==> src/rtl/appliance_hub_pkg.sv <==
// Shared constants and types for the appliance hub: register indices and command FSM states.
package appliance_hub_pkg;

  localparam logic [1:0] REG_SP    = 2'd0;
  localparam logic [1:0] REG_MODE  = 2'd1;
  localparam logic [1:0] REG_LEVEL = 2'd2;
  localparam logic [1:0] REG_TIMER = 2'd3;

  typedef enum logic {
    IDLE  = 1'b0,
    APPLY = 1'b1
  } state_t;

endpackage

==> src/rtl/hub_slot.sv <==
// One device slot: setpoint/mode/level/timer registers with setpoint clamp and auto-off countdown.
module hub_slot
  import appliance_hub_pkg::*;
#(
  parameter int WIDTH  = 5,
  parameter int SP_MIN = 16,
  parameter int SP_MAX = 30
) (
  input  logic             clk,
  input  logic             rst,
  input  logic             wr_en,
  input  logic [1:0]       wr_reg,
  input  logic [WIDTH-1:0] wr_data,
  input  logic             tick,
  output logic [WIDTH-1:0] sp,
  output logic [WIDTH-1:0] mode,
  output logic [WIDTH-1:0] level,
  output logic [WIDTH-1:0] timer,
  output logic             expired
);

  localparam logic [WIDTH-1:0] SP_LO = WIDTH'(SP_MIN);
  localparam logic [WIDTH-1:0] SP_HI = WIDTH'(SP_MAX);

  function automatic logic [WIDTH-1:0] clamp_sp(input logic [WIDTH-1:0] d);
    if (d < SP_LO) return SP_LO;
    if (d > SP_HI) return SP_HI;
    return d;
  endfunction

  // A mode or timer write in the same cycle as a tick overrides the countdown.
  logic timer_wr;
  assign timer_wr = wr_en && (wr_reg == REG_MODE || wr_reg == REG_TIMER);

  always_ff @(posedge clk) begin
    if (rst) begin
      sp      <= '0;
      mode    <= '0;
      level   <= '0;
      timer   <= '0;
      expired <= 1'b0;
    end else begin
      expired <= 1'b0;
      if (wr_en) begin
        case (wr_reg)
          REG_SP:    sp <= clamp_sp(wr_data);
          REG_MODE: begin
            mode <= wr_data;
            if (wr_data == '0) timer <= '0;
          end
          REG_LEVEL: level <= wr_data;
          REG_TIMER: timer <= wr_data;
        endcase
      end
      if (tick && !timer_wr && timer != '0) begin
        timer <= timer - WIDTH'(1);
        if (timer == WIDTH'(1)) begin
          mode    <= '0;
          expired <= 1'b1;
        end
      end
    end
  end

endmodule

==> src/rtl/appliance_hub.sv <==
// Appliance hub top: command FSM, shared timer prescaler, N_DEV slot banks and registered read port.
module appliance_hub
  import appliance_hub_pkg::*;
#(
  parameter int N_DEV    = 4,
  parameter int WIDTH    = 5,
  parameter int SP_MIN   = 16,
  parameter int SP_MAX   = 30,
  parameter int TICK_DIV = 1000,
  localparam int DW      = (N_DEV > 1) ? $clog2(N_DEV) : 1
) (
  input  logic             clk,
  input  logic             rst,
  input  logic             cmd_valid,
  output logic             cmd_ready,
  input  logic [DW-1:0]    cmd_dev,
  input  logic [1:0]       cmd_reg,
  input  logic [WIDTH-1:0] cmd_data,
  input  logic [DW-1:0]    rd_dev,
  input  logic [1:0]       rd_reg,
  output logic [WIDTH-1:0] rd_data,
  output logic [N_DEV-1:0] dev_on,
  output logic [N_DEV-1:0] expired,
  output logic             cmd_err
);

  localparam int PW = $clog2(TICK_DIV);
  localparam logic [PW-1:0] PRE_LAST = PW'(TICK_DIV - 1);
  localparam logic [DW:0]   N_DEV_W  = (DW + 1)'(N_DEV);

  logic [PW-1:0] presc;
  logic          tick;

  assign tick = (presc == PRE_LAST);

  always_ff @(posedge clk) begin
    if (rst) presc <= '0;
    else     presc <= tick ? '0 : presc + PW'(1);
  end

  state_t state, state_nxt;

  always_ff @(posedge clk) begin
    if (rst) state <= IDLE;
    else     state <= state_nxt;
  end

  always_comb begin
    state_nxt = state;
    cmd_ready = 1'b0;
    case (state)
      IDLE: begin
        cmd_ready = 1'b1;
        if (cmd_valid) state_nxt = APPLY;
      end
      APPLY: state_nxt = IDLE;
      default: state_nxt = IDLE;
    endcase
  end

  // ---- stage p0: command captured on acceptance, committed during APPLY
  logic [DW-1:0]    cmd_dev_p0;
  logic [1:0]       cmd_reg_p0;
  logic [WIDTH-1:0] cmd_data_p0;
  logic             apply;

  always_ff @(posedge clk) begin
    if (state == IDLE && cmd_valid) begin
      cmd_dev_p0  <= cmd_dev;
      cmd_reg_p0  <= cmd_reg;
      cmd_data_p0 <= cmd_data;
    end
  end

  assign apply   = (state == APPLY);
  assign cmd_err = apply && ({1'b0, cmd_dev_p0} >= N_DEV_W);

  logic [WIDTH-1:0] sp_a    [N_DEV];
  logic [WIDTH-1:0] mode_a  [N_DEV];
  logic [WIDTH-1:0] level_a [N_DEV];
  logic [WIDTH-1:0] timer_a [N_DEV];
  logic [N_DEV-1:0] wr_en;

  for (genvar i = 0; i < N_DEV; i++) begin : g_slot
    assign wr_en[i]  = apply && (cmd_dev_p0 == DW'(i));
    assign dev_on[i] = (mode_a[i] != '0);

    hub_slot #(
      .WIDTH  (WIDTH),
      .SP_MIN (SP_MIN),
      .SP_MAX (SP_MAX)
    ) u_slot (
      .clk     (clk),
      .rst     (rst),
      .wr_en   (wr_en[i]),
      .wr_reg  (cmd_reg_p0),
      .wr_data (cmd_data_p0),
      .tick    (tick),
      .sp      (sp_a[i]),
      .mode    (mode_a[i]),
      .level   (level_a[i]),
      .timer   (timer_a[i]),
      .expired (expired[i])
    );
  end

  // ---- stage p1: registered read; unmatched slot selects fall through to 0
  logic [WIDTH-1:0] rd_mux;

  always_comb begin
    rd_mux = '0;
    for (int i = 0; i < N_DEV; i++) begin
      if (rd_dev == DW'(i)) begin
        case (rd_reg)
          REG_SP:    rd_mux = sp_a[i];
          REG_MODE:  rd_mux = mode_a[i];
          REG_LEVEL: rd_mux = level_a[i];
          REG_TIMER: rd_mux = timer_a[i];
        endcase
      end
    end
  end

  always_ff @(posedge clk) begin
    if (rst) rd_data <= '0;
    else     rd_data <= rd_mux;
  end

endmodule

==> config.mk <==
export PLATFORM = asap7
export DESIGN_NAME = appliance_hub
export DESIGN_NICKNAME = d
export VERILOG_FILES = /design/src/rtl/appliance_hub_pkg.sv /design/src/rtl/hub_slot.sv /design/src/rtl/appliance_hub.sv
export SDC_FILE = /design/constraint.sdc
export NUM_CORES = 1
export LEC_CHECK = 0
export ABC_AREA = 1
export BUFFER_PORTS_ARGS = -buffer_cell BUFx4_ASAP7_75t_R
export CORE_MARGIN = 1
export CORE_UTILIZATION = 56
export CORNER = BC
export CTS_BUF_LIST = BUFx8_ASAP7_75t_R BUFx16f_ASAP7_75t_R
export CTS_CLUSTER_DIAMETER = 15
export DETAILED_ROUTE_END_ITERATION = 8
export PLACE_DENSITY = 0.79
export SLEW_MARGIN = 5
export SYNTH_ARGS = -nofsm -noshare
export SYNTH_HDL_FRONTEND = slang
export SYNTH_SLANG_ARGS = --single-unit
==> constraint.sdc <==
# times in ps, capacitances in fF
create_clock -name clk -period 185 [get_ports clk]
set_input_delay 27.75 -clock clk [delete_from_list [all_inputs] [get_ports clk]]
set_output_delay 27.75 -clock clk [all_outputs]
set_load 1 [all_outputs]
==> results of run 1 <==
## worst paths after layout
path                                       start                                   to  cells after the start
max                      cmd_dev_p0[1]$_DFFE_PP_  g_slot[0].u_slot.mode[4]$_SDFF_PP0_                      7
min                                  cmd_data[0]             cmd_data_p0[0]$_DFFE_PP_                      2
max reg2reg              cmd_dev_p0[1]$_DFFE_PP_  g_slot[0].u_slot.mode[4]$_SDFF_PP0_                      7
min reg2reg  g_slot[0].u_slot.sp[4]$_SDFFE_PP0P_  g_slot[0].u_slot.sp[4]$_SDFFE_PP0P_                      1
## final cells by class
cell class / instances / area share [%]
multi-input cells: 482 / 48.1
flip-flops and latches: 109 / 29.2
repair buffers: 135 / 12.3
inverters: 127 / 5.31
well taps: 94 / 2.51
clock buffers: 9 / 1.44
clock inverters: 7 / 1.08
tie cells: 1 / 0.0401
## worst max-delay path, stage by stage (launching register included)
cell and delay [ps]:
DFFHQNx2 54, NAND2x1 15, NOR2x1 16, NAND2x2 23, NOR2x2 23, NOR2x1 13, AO21x1 13, AND3x1 17
## routing by layer
| layer | vias to the layer above | wire (um) |
|---|---|---|
| M1 | 2697 | - |
| M2 | 3709 | 698 |
| M3 | 436 | 999 |
| M4 | 32 | 223 |
| M5 | 0 | 34 |
| M6 | 0 | 0 |
| M7 | - | 0 |
## what timing repair did
action / CTS / global route
pin swaps: 20 / 14
setup endpoints to repair: 32 / 39
hold endpoints to repair: 3 / 2
gates resized for setup: 5 / 4
hold buffers: 3 / 2
setup buffers: 12 / 3
## state kept, by name (all words and copies together) (netlist names)
register	cells
g_slot.u_slot.level	20
g_slot.u_slot.mode	20
g_slot.u_slot.sp	20
g_slot.u_slot.timer	20
presc	10
cmd_data_p0	5
rd_data	5
g_slot.u_slot.expired	4
cmd_dev_p0	2
cmd_reg_p0	2
apply	1
## cells by family after synthesis
logic type / after synthesis
AOI/OAI and AO/OA: 227
and+or+nand+nor: 248
xor gates and xnor gates: 7
buffers and inverters: 165
other: 1
DFF: 109
## power breakdown
group	internal, mW	total, mW	switching (mW)
sequential	0.918	0.937	0.0183
clock	0.257	0.615	0.358
combinational	0.123	0.297	0.174
total	1.30	1.85	0.550
## stage by stage
stage / setup WS, ps / hold WS [ps] / total power [mW] / TNS [ps] / instances
floorplan: -18.0 / 29.7 / 1.18 / -334 / 757
global placement: -1.93 / 36.1 / 1.24 / -8.37 / 928
detailed placement: -6.81 / 36.5 / 1.24 / -72.8 / 928
CTS: -2.94 / 0.197 / 1.84 / -11.0 / 959
global route: -9.91 / 0.328 / 1.89 / -234 / 964
finish: -4.04 / 1.74 / 1.85 / -44.3 / 964
## synth_stat cells (16+ instances only)
master,instances
AOI21x1,52
NOR2x1,50
OA211x2,33
INVx1,123
AND2x2,30
OA22x2,17
BUFx2,33
AO21x1,69
OAI21x1,20
DFFHQNx1,109
OA21x2,16
NAND2x1,81
AND3x1,26
==> results.md, run 1 <==
- Total die area: ~220 um^2
- Reg area: ~32 um^2
- Fin Clk Skew: roughly 4 ps
- Commonest non-fill, non-tap cell in the layout: INVx1
- Worst-path fanout max: 10
- Gr busiest metal: M2
- Crit end category: flop
- Cell Rows: 47
- Yosys reg bits: about 110
- Post-synthesis compound-gate area fraction: approximately 28%
- Critical Path AT: ~230 ps
- Largest net degree at the start of global routing: 35
- Share of the synthesized area in the top cell type: about a third
- Tmin final: approximately 190 ps
- Routed Antenna Nets: 0
- # H-tree levels: 3
- Yosys top cell by area: DFFHQNx1
- Ant diodes: 0
- Largest cells by area after synthesis: DFFHQNx1 (35%), NAND2x1 (7.7%), AOI21x1 (6.6%)
- Critical path launch point type: flop
- Simple-Gate Fraction of Synth Area: approximately 27%
- Setup slack after layout: -4.04 ps
- Syn_nets: a little under 800
- Critical Path RT: between 200 and 250 ps
- Yosys Warn Count: 1
- Fin nets: roughly 900
- Num CTS Buffers: 9
- Unique masters post-synth: 35
- Grt M3 use: about a quarter
- M4 global-route usage: 2.11%
- Worst-case clock buffer depth: 2
- Syn_area_per_cell: between 0.1 and 0.15 um^2
- Die X: approximately 15 um
- DR vias: between 6000 and 7000
- # IOs: 31
- Fin util: just under 70%
- Post-synthesis adder-cell area fraction: 0%
- Pwr Density: between 15000 and 20000 mW/mm^2
- Routed vias/inst: slightly above 7
- GR Overflow Total: 0
- GRT Total Usage: a little under an eighth
- Crit Path Category: reg -> reg
- Slew Viols, Final: 0
- Number of global-route vias before repair: between 6000 and 7000
- Worst VDD drop: 6.07 mV
- Status: complete, but fails checks
- Area delta synth->final: 18.7%
- Placed cell areas: a little over 100 um^2
- P_leak: 77.6 nW
- Initial DRC count: 135
- Worst hold-check path type: in -> reg
- Clk root buf: BUFx8
- Post-Syn Area: around 92 um^2
- Fillers: 800
- Xor/xnor share of the synthesized area: under 10%
- Synth Flop Type: DFFHQNx1
- Total of max-cap violations: 0
- Largest family of logic cells by synthesized area: compound AO/OA/AOI/OAI gates
- Failing checks: setup timing
- Skew-Pair Late Insertion Delay: approximately 45 ps
- Routed wire length: 1.96 mm
- Slew @ Worst Pin: between 70 and 80 ps
- Drt pass-1 iters: 4
- RSZ-0062 raised after global routing: yes
- Final worst-path cycle share: 102%
- Core Area: between 150 and 200 um^2
- Placer Congestion: between 0.5 and 0.6
- Flop-to-flop setup slack: -4 ps
- Final Setup Violations: 25
- M2 Usage GRT: between 20% and 30%
- WL/cell: roughly 2.0 um
- Fmax: 5290 MHz
- CTS Sinks: between 100 and 150
- Worst slew margin: roughly three quarters
- Die Y: about 15 um
- Most frequent cells in the layout: INVx1 (117), DFFHQNx1 (104), BUFx3 (82)
- Hpwl dp: around 1.5 mm
- Cells after Synth: ~760
- CTS tree: built
- First-pass GRT wire length: 3.15 mm
- Clk slew on worst S/H paths: between 15 and 20 ps
- Multi-input logic area: roughly 52 um^2
- Final hold vios: 0
- Final Instance Area: approximately 110 um^2
- Layout cell share with drive strength beyond 1: between 30% and 40%
- Seq/Total Area, Yosys: between 30% and 40%
- Asr flop ratio synth: 0%
- Port Buffers: 29
- Starting Density: a little under three fifths
- DRC Markers: 0
No activity file was read; power rests on OpenSTA's default activity.
==> run 2, diff against run 1 <==
TNS_END_PERCENT = 20   (was not set)
==> run 2 against run 1 <==
The flow still finishes with violations (setup timing). Clock power grew 3.4%. Wire length shrank 0.97%. Sequential share of layout area is essentially flat. Clock-buffer cell count is the same. Register-to-register slack lost 3 ps. Power grew 0.52%. Critical path depth grew 2. Global-route usage shrank 0.23 points. First-iteration DRC count grew 19%. Die area is the same. Clock skew grew 0.46 ps. Largest cell class unchanged. Highest routed layer is now M6.
==> results.md, run 2 (synthesis gave the netlist of run 1 again) <==
- Final Setup Violations: 26 (+4.0%)
- Status: complete, but fails checks
- Failing checks: setup timing
- Hold path endpoint: cmd_dev_p0[1]$_DFFE_PP_
- M3 WL post-DR: 1.00 mm (+0.30%)
- Crit-path max cell delay: 47 ps (-7 ps)
- Crit Path Category: reg -> reg
- Drt pass-1 iters: 4 (unchanged)
- Pwr Density: 17000 mW/mm^2 (+0.40%)
- Ant diodes: 0 (unchanged)
- Crit-path slowest cell: DFFHQNx2
- Flop-to-flop setup slack: -7 ps (-3 ps)
- Final worst-path cycle share: 104% (+1.6 points)
- Hold_sp: cmd_dev[1]
- Net switching power figure: 558 uW (+1.5%)
- DR vias: 6814 (-0.87%)
- Reg area: 31.8 um^2 (about the same)
- Tmin final: 192 ps (+3.03 ps)
- Sw Share: 30.0% (+0.29 points)
- Starting Density: 56.8% (unchanged)
- DRC Markers: 0 (unchanged)
- Routed wire length: 1.94 mm (-0.97%)
- Crit end category: flop
- Critical Path AT: 222 ps (-3 ps)
- # IOs: 31 (unchanged)
- CTS tree: built
- Die Y: 14.8 um (unchanged)
- Worst r2r dst: g_slot[0].u_slot.timer[2]$_SDFFE_PP0P_
- Worst R2R Start: presc[6]$_SDFF_PP0_
- GR Overflow Total: 0 (unchanged)
- Final setup TNS: -96.0 ps (-51.7 ps)
- Routed Antenna Nets: 0 (unchanged)
- First-pass GRT wire length: 3.08 mm (-2.4%)
- Total die area: 219 um^2 (unchanged)
- Fin Clk Skew: 4.44 ps (+0.457 ps)
- Multi-input logic area: 52.2 um^2 (-0.61%)
- CP delay by family, top: simple AND/OR/NAND/NOR gates
- Worst VDD drop: 5.76 mV (-5.2%)
- Critical path launch point type: flop
- Num CTS Buffers: 9 (unchanged)
- Core Area: 162 um^2 (unchanged)
- WL/cell: 2.01 um (-1.2%)
- Fmax: 5210 MHz (-1.6%)
- Fillers: 770 (-3.8%)
- Int Power: 1.30 mW (+0.11%)
- R2R depth: 9 (+2)
- Cell Rows: 47 (unchanged)
- Final hold vios: 0 (unchanged)
- Crit path launch: presc[6]$_SDFF_PP0_
- Worst hold-check path type: in -> reg
- RSZ-0062 raised after global routing: yes
- Worst-case clock buffer depth: 2 (unchanged)
- Initial DRC count: 161 (+19%)
- M4 WL post-DR: 200 um (-10%)
- Power share of the combinational group: 15.5% (-0.6 points)
- Fin nets: 883 (+0.23%)
- Number of global-route vias before repair: 6350 (-1.7%)
- Critical Path RT: 215 ps (-6 ps)
- CTS Sinks: 109 (unchanged)
- Slew Viols, Final: 0 (unchanged)
- Die X: 14.8 um (unchanged)
- Placer Congestion: 0.580 (-1.4%)
- P_leak: 78.0 nW (+0.43%)
- Critical path depth in cells: 9 (+2)
- Layout cell share with drive strength beyond 1: 35.1% (-0.66 points)
- Slew @ Worst Pin: 75.2 ps (-1.00 ps)
- Hpwl dp: 1.49 mm (about the same)
- Total of max-cap violations: 0 (unchanged)
- Crit path cell chain: NOR2x2, NAND2x2, NOR2x2, NAND2x2, BUFx3, NOR2x2, AOI21x1, AOI21x1, AOI21x1
- Worst slew margin: 76.5% (+0.31 points)
- Worst-path fanout max: 5 (-5)
- Commonest non-fill, non-tap cell in the layout: INVx1
- CP Buf/Inv Count: 1 (+1)
- Area delta synth->final: 18.8%
- GRT Total Usage: 11.2% (-0.23 points)
- Hold depth: 2 (unchanged)
- Clock power frac: 34.2% (+0.9 points)
- Seq pwr share: 50.3% (-0.4 points)
- Port Buffers: 29 (unchanged)
- Worst hold margin: 2.91 ps (+1.17 ps)
- Setup slack after layout: -7.07 ps (-3.03 ps)
- Skew-Pair Late Insertion Delay: 45 ps (about the same)
- Clk slew on worst S/H paths: 18 ps (+2 ps)
- # H-tree levels: 3 (unchanged)
- Largest net degree at the start of global routing: 35 (unchanged)
- Most frequent cells in the layout: INVx1 (119), DFFHQNx1 (105), NAND2x1 (80)
- Routed vias/inst: 7.05 (-1.1%)
- Clk root buf: BUFx8
- M2 Wirelength: 688 um (-1.4%)
==> run 2: cell count changes in the layout (fill, tap and decap cells not counted), sizes merged <==
cell / before / now
CKINVDC: 2 / 3
INV: 132 / 131
BUF: 144 / 146
==> run 2: cell type report <==
cell class | instances | area share [%]
Multi-Input combinational cell | 482 | 47.8
Tie cell | 1 | 0.0401
Sequential cell | 109 | 29.2
Timing Repair Buffer | 137 | 12.5
Clock inverter | 7 | 1.36
Inverter | 127 | 5.21
Tap cell | 94 | 2.51
Clock buffer | 9 | 1.44
==> run 2: worst register-to-register path: stages, from the launching register on <==
cell	delay [ps]
DFFHQNx2	47
NOR2x2	14
NAND2x2	13
NOR2x2	13
NAND2x2	17
BUFx3	18
NOR2x2	8
AOI21x1	23
AOI21x1	13
AOI21x1	10
==> run 2: power by group through the flow <==
stage	Clock [mW]	Sequential (mW)	Combinational, mW
after floorplan	0	0.962	0.202
after detailed placement	0	0.967	0.271
after CTS	0.639	0.935	0.283
final	0.636	0.934	0.288
after global placement	0	0.966	0.269
after global routing	0.664	0.934	0.298
==> run 2: per-layer routing <==
layer  vias up  share of wire, %  track usage [%]
M4          44                10             2.17
M2        3651                36             25.0
M5           2               2.3             2.98
M7           -                 0                0
M1        2703                 -                -
M6           0             0.052                0
M3         414                52             23.8
==> run 2: timing repair <==
action,4_1_cts,5_1_grt
resized for setup,12,9
pin swaps,15,19
setup buffers,8,3
setup endpoints to repair,30,44
hold endpoints to repair,5,3
hold buffers,5,3
==> run 2: worst max path at each step <==
stage / to / slack [ps]
floorplan: g_slot[1].u_slot.mode[0]$_SDFF_PP0_ / -19
global placement: g_slot[0].u_slot.timer[3]$_SDFFE_PP0P_ / -3
detailed placement: g_slot[0].u_slot.timer[4]$_SDFFE_PP0P_ / -8
CTS: g_slot[0].u_slot.timer[2]$_SDFFE_PP0P_ / -7
global route: g_slot[0].u_slot.timer[1]$_SDFFE_PP0P_ / -13
finish: g_slot[0].u_slot.timer[2]$_SDFFE_PP0P_ / -7
==> run 2: through the flow <==
step	setup slack, ps	utilization (%)	std cells	area [um^2]	power [mW]
2_1_floorplan	-18.8	-	757	92.1	1.16
3_3_place_gp	-3.34	64.0	931	103	1.23
3_5_place_dp	-7.54	64.0	931	103	1.24
4_1_cts	-7.42	67.0	960	108	1.86
5_1_grt	-12.7	67.5	966	109	1.90
6_report	-7.07	67.5	966	109	1.86
==> run 3, diff against run 2 <==
CELL_PAD_IN_SITES_DETAIL_PLACEMENT = 1   (was not set)
CELL_PAD_IN_SITES_GLOBAL_PLACEMENT = 1   (was not set)
CORE_UTILIZATION = 44   (was 56)
GPL_TIMING_DRIVEN = 0   (was not set)
PLACE_DENSITY = 0.78   (was 0.79)
SKIP_LAST_GASP = 1   (was not set)
==> run 3 against run 2 <==
The run ends with hold timing, setup timing unresolved. Clock power is 8.5% higher. Global-route usage shrank 1.1 points. Sequential share of layout area is 0.82 points higher. Combinational power rose by 2%. Clock skew up 0.92 ps. Die area increased by 23%. Power up 3.1%. Sequential power about the same. Maximum frequency fell by 3.6%. Largest cell class unchanged.
==> results.md, run 3 (synthesis gave the netlist of run 1 again) <==
- Final Instance Area: 106 um^2 (-2.5%)
- Skew-Pair Late Insertion Delay: 46 ps (about the same)
- R2R depth: 7 (-2)
- Area delta synth->final: 15.9%
- Drt pass-1 iters: 4 (unchanged)
- Clk root buf: BUFx8
- Pre-CTS setup slack: -35.6 ps (-28.0 ps)
- Routed wire length: 2.22 mm (+15%)
- Worst-case clock buffer depth: 2 (unchanged)
- RSZ-0062 raised after global routing: yes
- Critical Path AT: 232 ps (+10 ps)
- Dpl cells: 889 (-4.5%)
- Flop-to-flop setup slack: -14 ps (-7 ps)
- Placed cell areas: 97.8 um^2 (-5.4%)
- Die Y: 16.4 um (+11%)
- Ant diodes: 0 (unchanged)
- Critical path launch point type: flop
- Worst hold margin: -1.89 ps (-4.80 ps)
- Worst-path fanout max: 5 (unchanged)
- Number of global-route vias before repair: 6410 (+0.94%)
- Die X: 16.4 um (+11%)
- Final Setup Violations: 40 (+54%)
- # H-tree levels: 3 (unchanged)
- CTS tree: built
- Worst VDD drop: 6.01 mV (+4.4%)
- Final hold vios: 3 (+3)
- Clk slew on worst S/H paths: 23 ps (+4 ps)
- Crit Path Category: reg -> reg
- Worst slew margin: 76.2% (-0.33 points)
- Placer Congestion: 0.584 (+0.81%)
- Fillers: 1452 (+89%)
- Commonest non-fill, non-tap cell in the layout: INVx1
- DRC Markers: 0 (unchanged)
- Tmin final: 199 ps (+7.21 ps)
- Fin Clk Skew: 5.36 ps (+0.923 ps)
- Largest net degree at the start of global routing: 20 (-43%)
- Slew @ Worst Pin: 76.3 ps (+1.06 ps)
- Cell Rows: 53 (+13%)
- Hold_sp: cmd_data[0]
- First-pass GRT wire length: 3.38 mm (+9.9%)
- Worst r2r dst: g_slot[3].u_slot.timer[3]$_SDFFE_PP0P_
- Most frequent cells in the layout: INVx1 (116), DFFHQNx1 (99), NAND2x1 (77)
- Total of max-cap violations: 0 (unchanged)
- Crit end category: flop
- Initial DRC count: 180 (+12%)
- P_leak: 73.2 nW (-6.1%)
- Pwr Density: 18000 mW/mm^2 (+5.7%)
- DR vias: 6715 (-1.5%)
- Total die area: 271 um^2 (+23%)
- Slew Viols, Final: 0 (unchanged)
- Non-Filler Instances: 944 (-2.3%)
- Num CTS Buffers: 9 (unchanged)
- Status: complete, but fails checks
- GRT Total Usage: 10.1% (-1.1 points)
- Final worst-path cycle share: 108% (+3.9 points)
- CTS Sinks: 109 (unchanged)
- GR Overflow Total: 0 (unchanged)
- Setup slack after layout: -14.3 ps (-7.21 ps)
- Worst R2R Start: g_slot[3].u_slot.timer[0]$_SDFFE_PP0P_
- Routed vias/inst: 7.11 (+0.84%)
- Failing checks: hold timing, setup timing
- Total Power: 1.92 mW (+3.1%)
- Routed Antenna Nets: 0 (unchanged)
- Layout cell share with drive strength beyond 1: 34.8% (-0.25 points)
- Hold path endpoint: cmd_data_p0[0]$_DFFE_PP_
- Worst hold-check path type: in -> reg
- Hold depth: 2 (unchanged)
- Fmax: 5020 MHz (-3.6%)
- WL/cell: 2.35 um (+17%)
- Core Area: 206 um^2 (+28%)
- Fin nets: 849 (-3.9%)
- Port Buffers: 26 (-10%)
- # IOs: 31 (unchanged)
- Hpwl dp: 1.65 mm (+11%)
- Critical Path RT: 218 ps (+3 ps)
- Starting Density: 44.5% (-12 points)
[run 3: cell count changes in the layout (fill, tap and decap cells not counted), sizes merged]
| cell | previous run | this run |
|---|---|---|
| BUF | 146 | 113 |
| NAND2 | 87 | 88 |
| CKINVDC | 3 | 1 |
[run 3: report_power, final]
part	leakage (nW)	switching, mW	internal, mW
sequential	18.3	0.0136	0.917
clock	2.44	0.350	0.340
combinational	52.4	0.184	0.110
[run 3: final cells by class]
type | count | area, um^2 | area share (%)
flip-flops and latches | 109 | 31.9 | 30.0
clock buffers | 11 | 2.22 | 2.08
well taps | 106 | 3.09 | 2.90
tie cells | 1 | 0.0437 | 0.0411
multi-input cells | 483 | 53.0 | 49.8
plain buffers | 38 | 3.19 | 3.00
clock inverters | 5 | 0.729 | 0.685
repair buffers | 64 | 6.44 | 6.05
inverters | 127 | 5.80 | 5.45
[run 3: stage by stage]
step                      TNS (ps)  utilization (%)
after global routing          -532             51.6
after detailed placement     -1224             47.4
final                         -242             51.6
after global placement       -1082             47.4
after floorplan               -418                -
after CTS                     -192             50.7
[run 3: worst max-delay path by stage]
| stage | slack [ps] | from | depth (start not counted) | end |
|---|---|---|---|---|
| 2_1_floorplan | -19 | presc[6]$_SDFF_PP0_ | 7 | g_slot[1].u_slot.mode[0]$_SDFF_PP0_ |
| 3_3_place_gp | -34 | presc[0]$_SDFF_PP0_ | 7 | g_slot[2].u_slot.mode[3]$_SDFF_PP0_ |
| 3_5_place_dp | -36 | presc[0]$_SDFF_PP0_ | 7 | g_slot[2].u_slot.mode[4]$_SDFF_PP0_ |
| 4_1_cts | -9 | presc[1]$_SDFF_PP0_ | 10 | g_slot[2].u_slot.timer[2]$_SDFFE_PP0P_ |
| 5_1_grt | -19 | g_slot[3].u_slot.timer[0]$_SDFFE_PP0P_ | 7 | g_slot[3].u_slot.timer[3]$_SDFFE_PP0P_ |
| 6_report | -14 | g_slot[3].u_slot.timer[0]$_SDFFE_PP0P_ | 7 | g_slot[3].u_slot.timer[3]$_SDFFE_PP0P_ |
[run 3: layer usage]
layer / global-route usage (%) / vias up / wire (um)
M6: 0 / 0 / 0
M7: 0 / - / 0
M1: - / 2634 / -
M2: 23.9 / 3747 / 890
M3: 21.0 / 301 / 1130
M4: 1.57 / 33 / 159
M5: 2.38 / 0 / 42
[run 3: timing repair]
item | 4_1_cts | 5_1_grt
gates cloned | 1 | 0
setup buffers | 22 | 12
setup endpoints to repair | 50 | 53
endpoints found under the hold margin | 3 | 2
pin swaps | 20 | 13
hold buffers | 2 | 2
resized for setup | 29 | 17
[run 3: worst max-delay path, stage by stage, from the launching register on]
cell and delay (ps):
DFFHQNx1 53, NAND2x1 16, OR3x1 33, NOR2x2 20
INVx1 16, AOI21x1 23, AOI21x1 14, AOI21x1 10
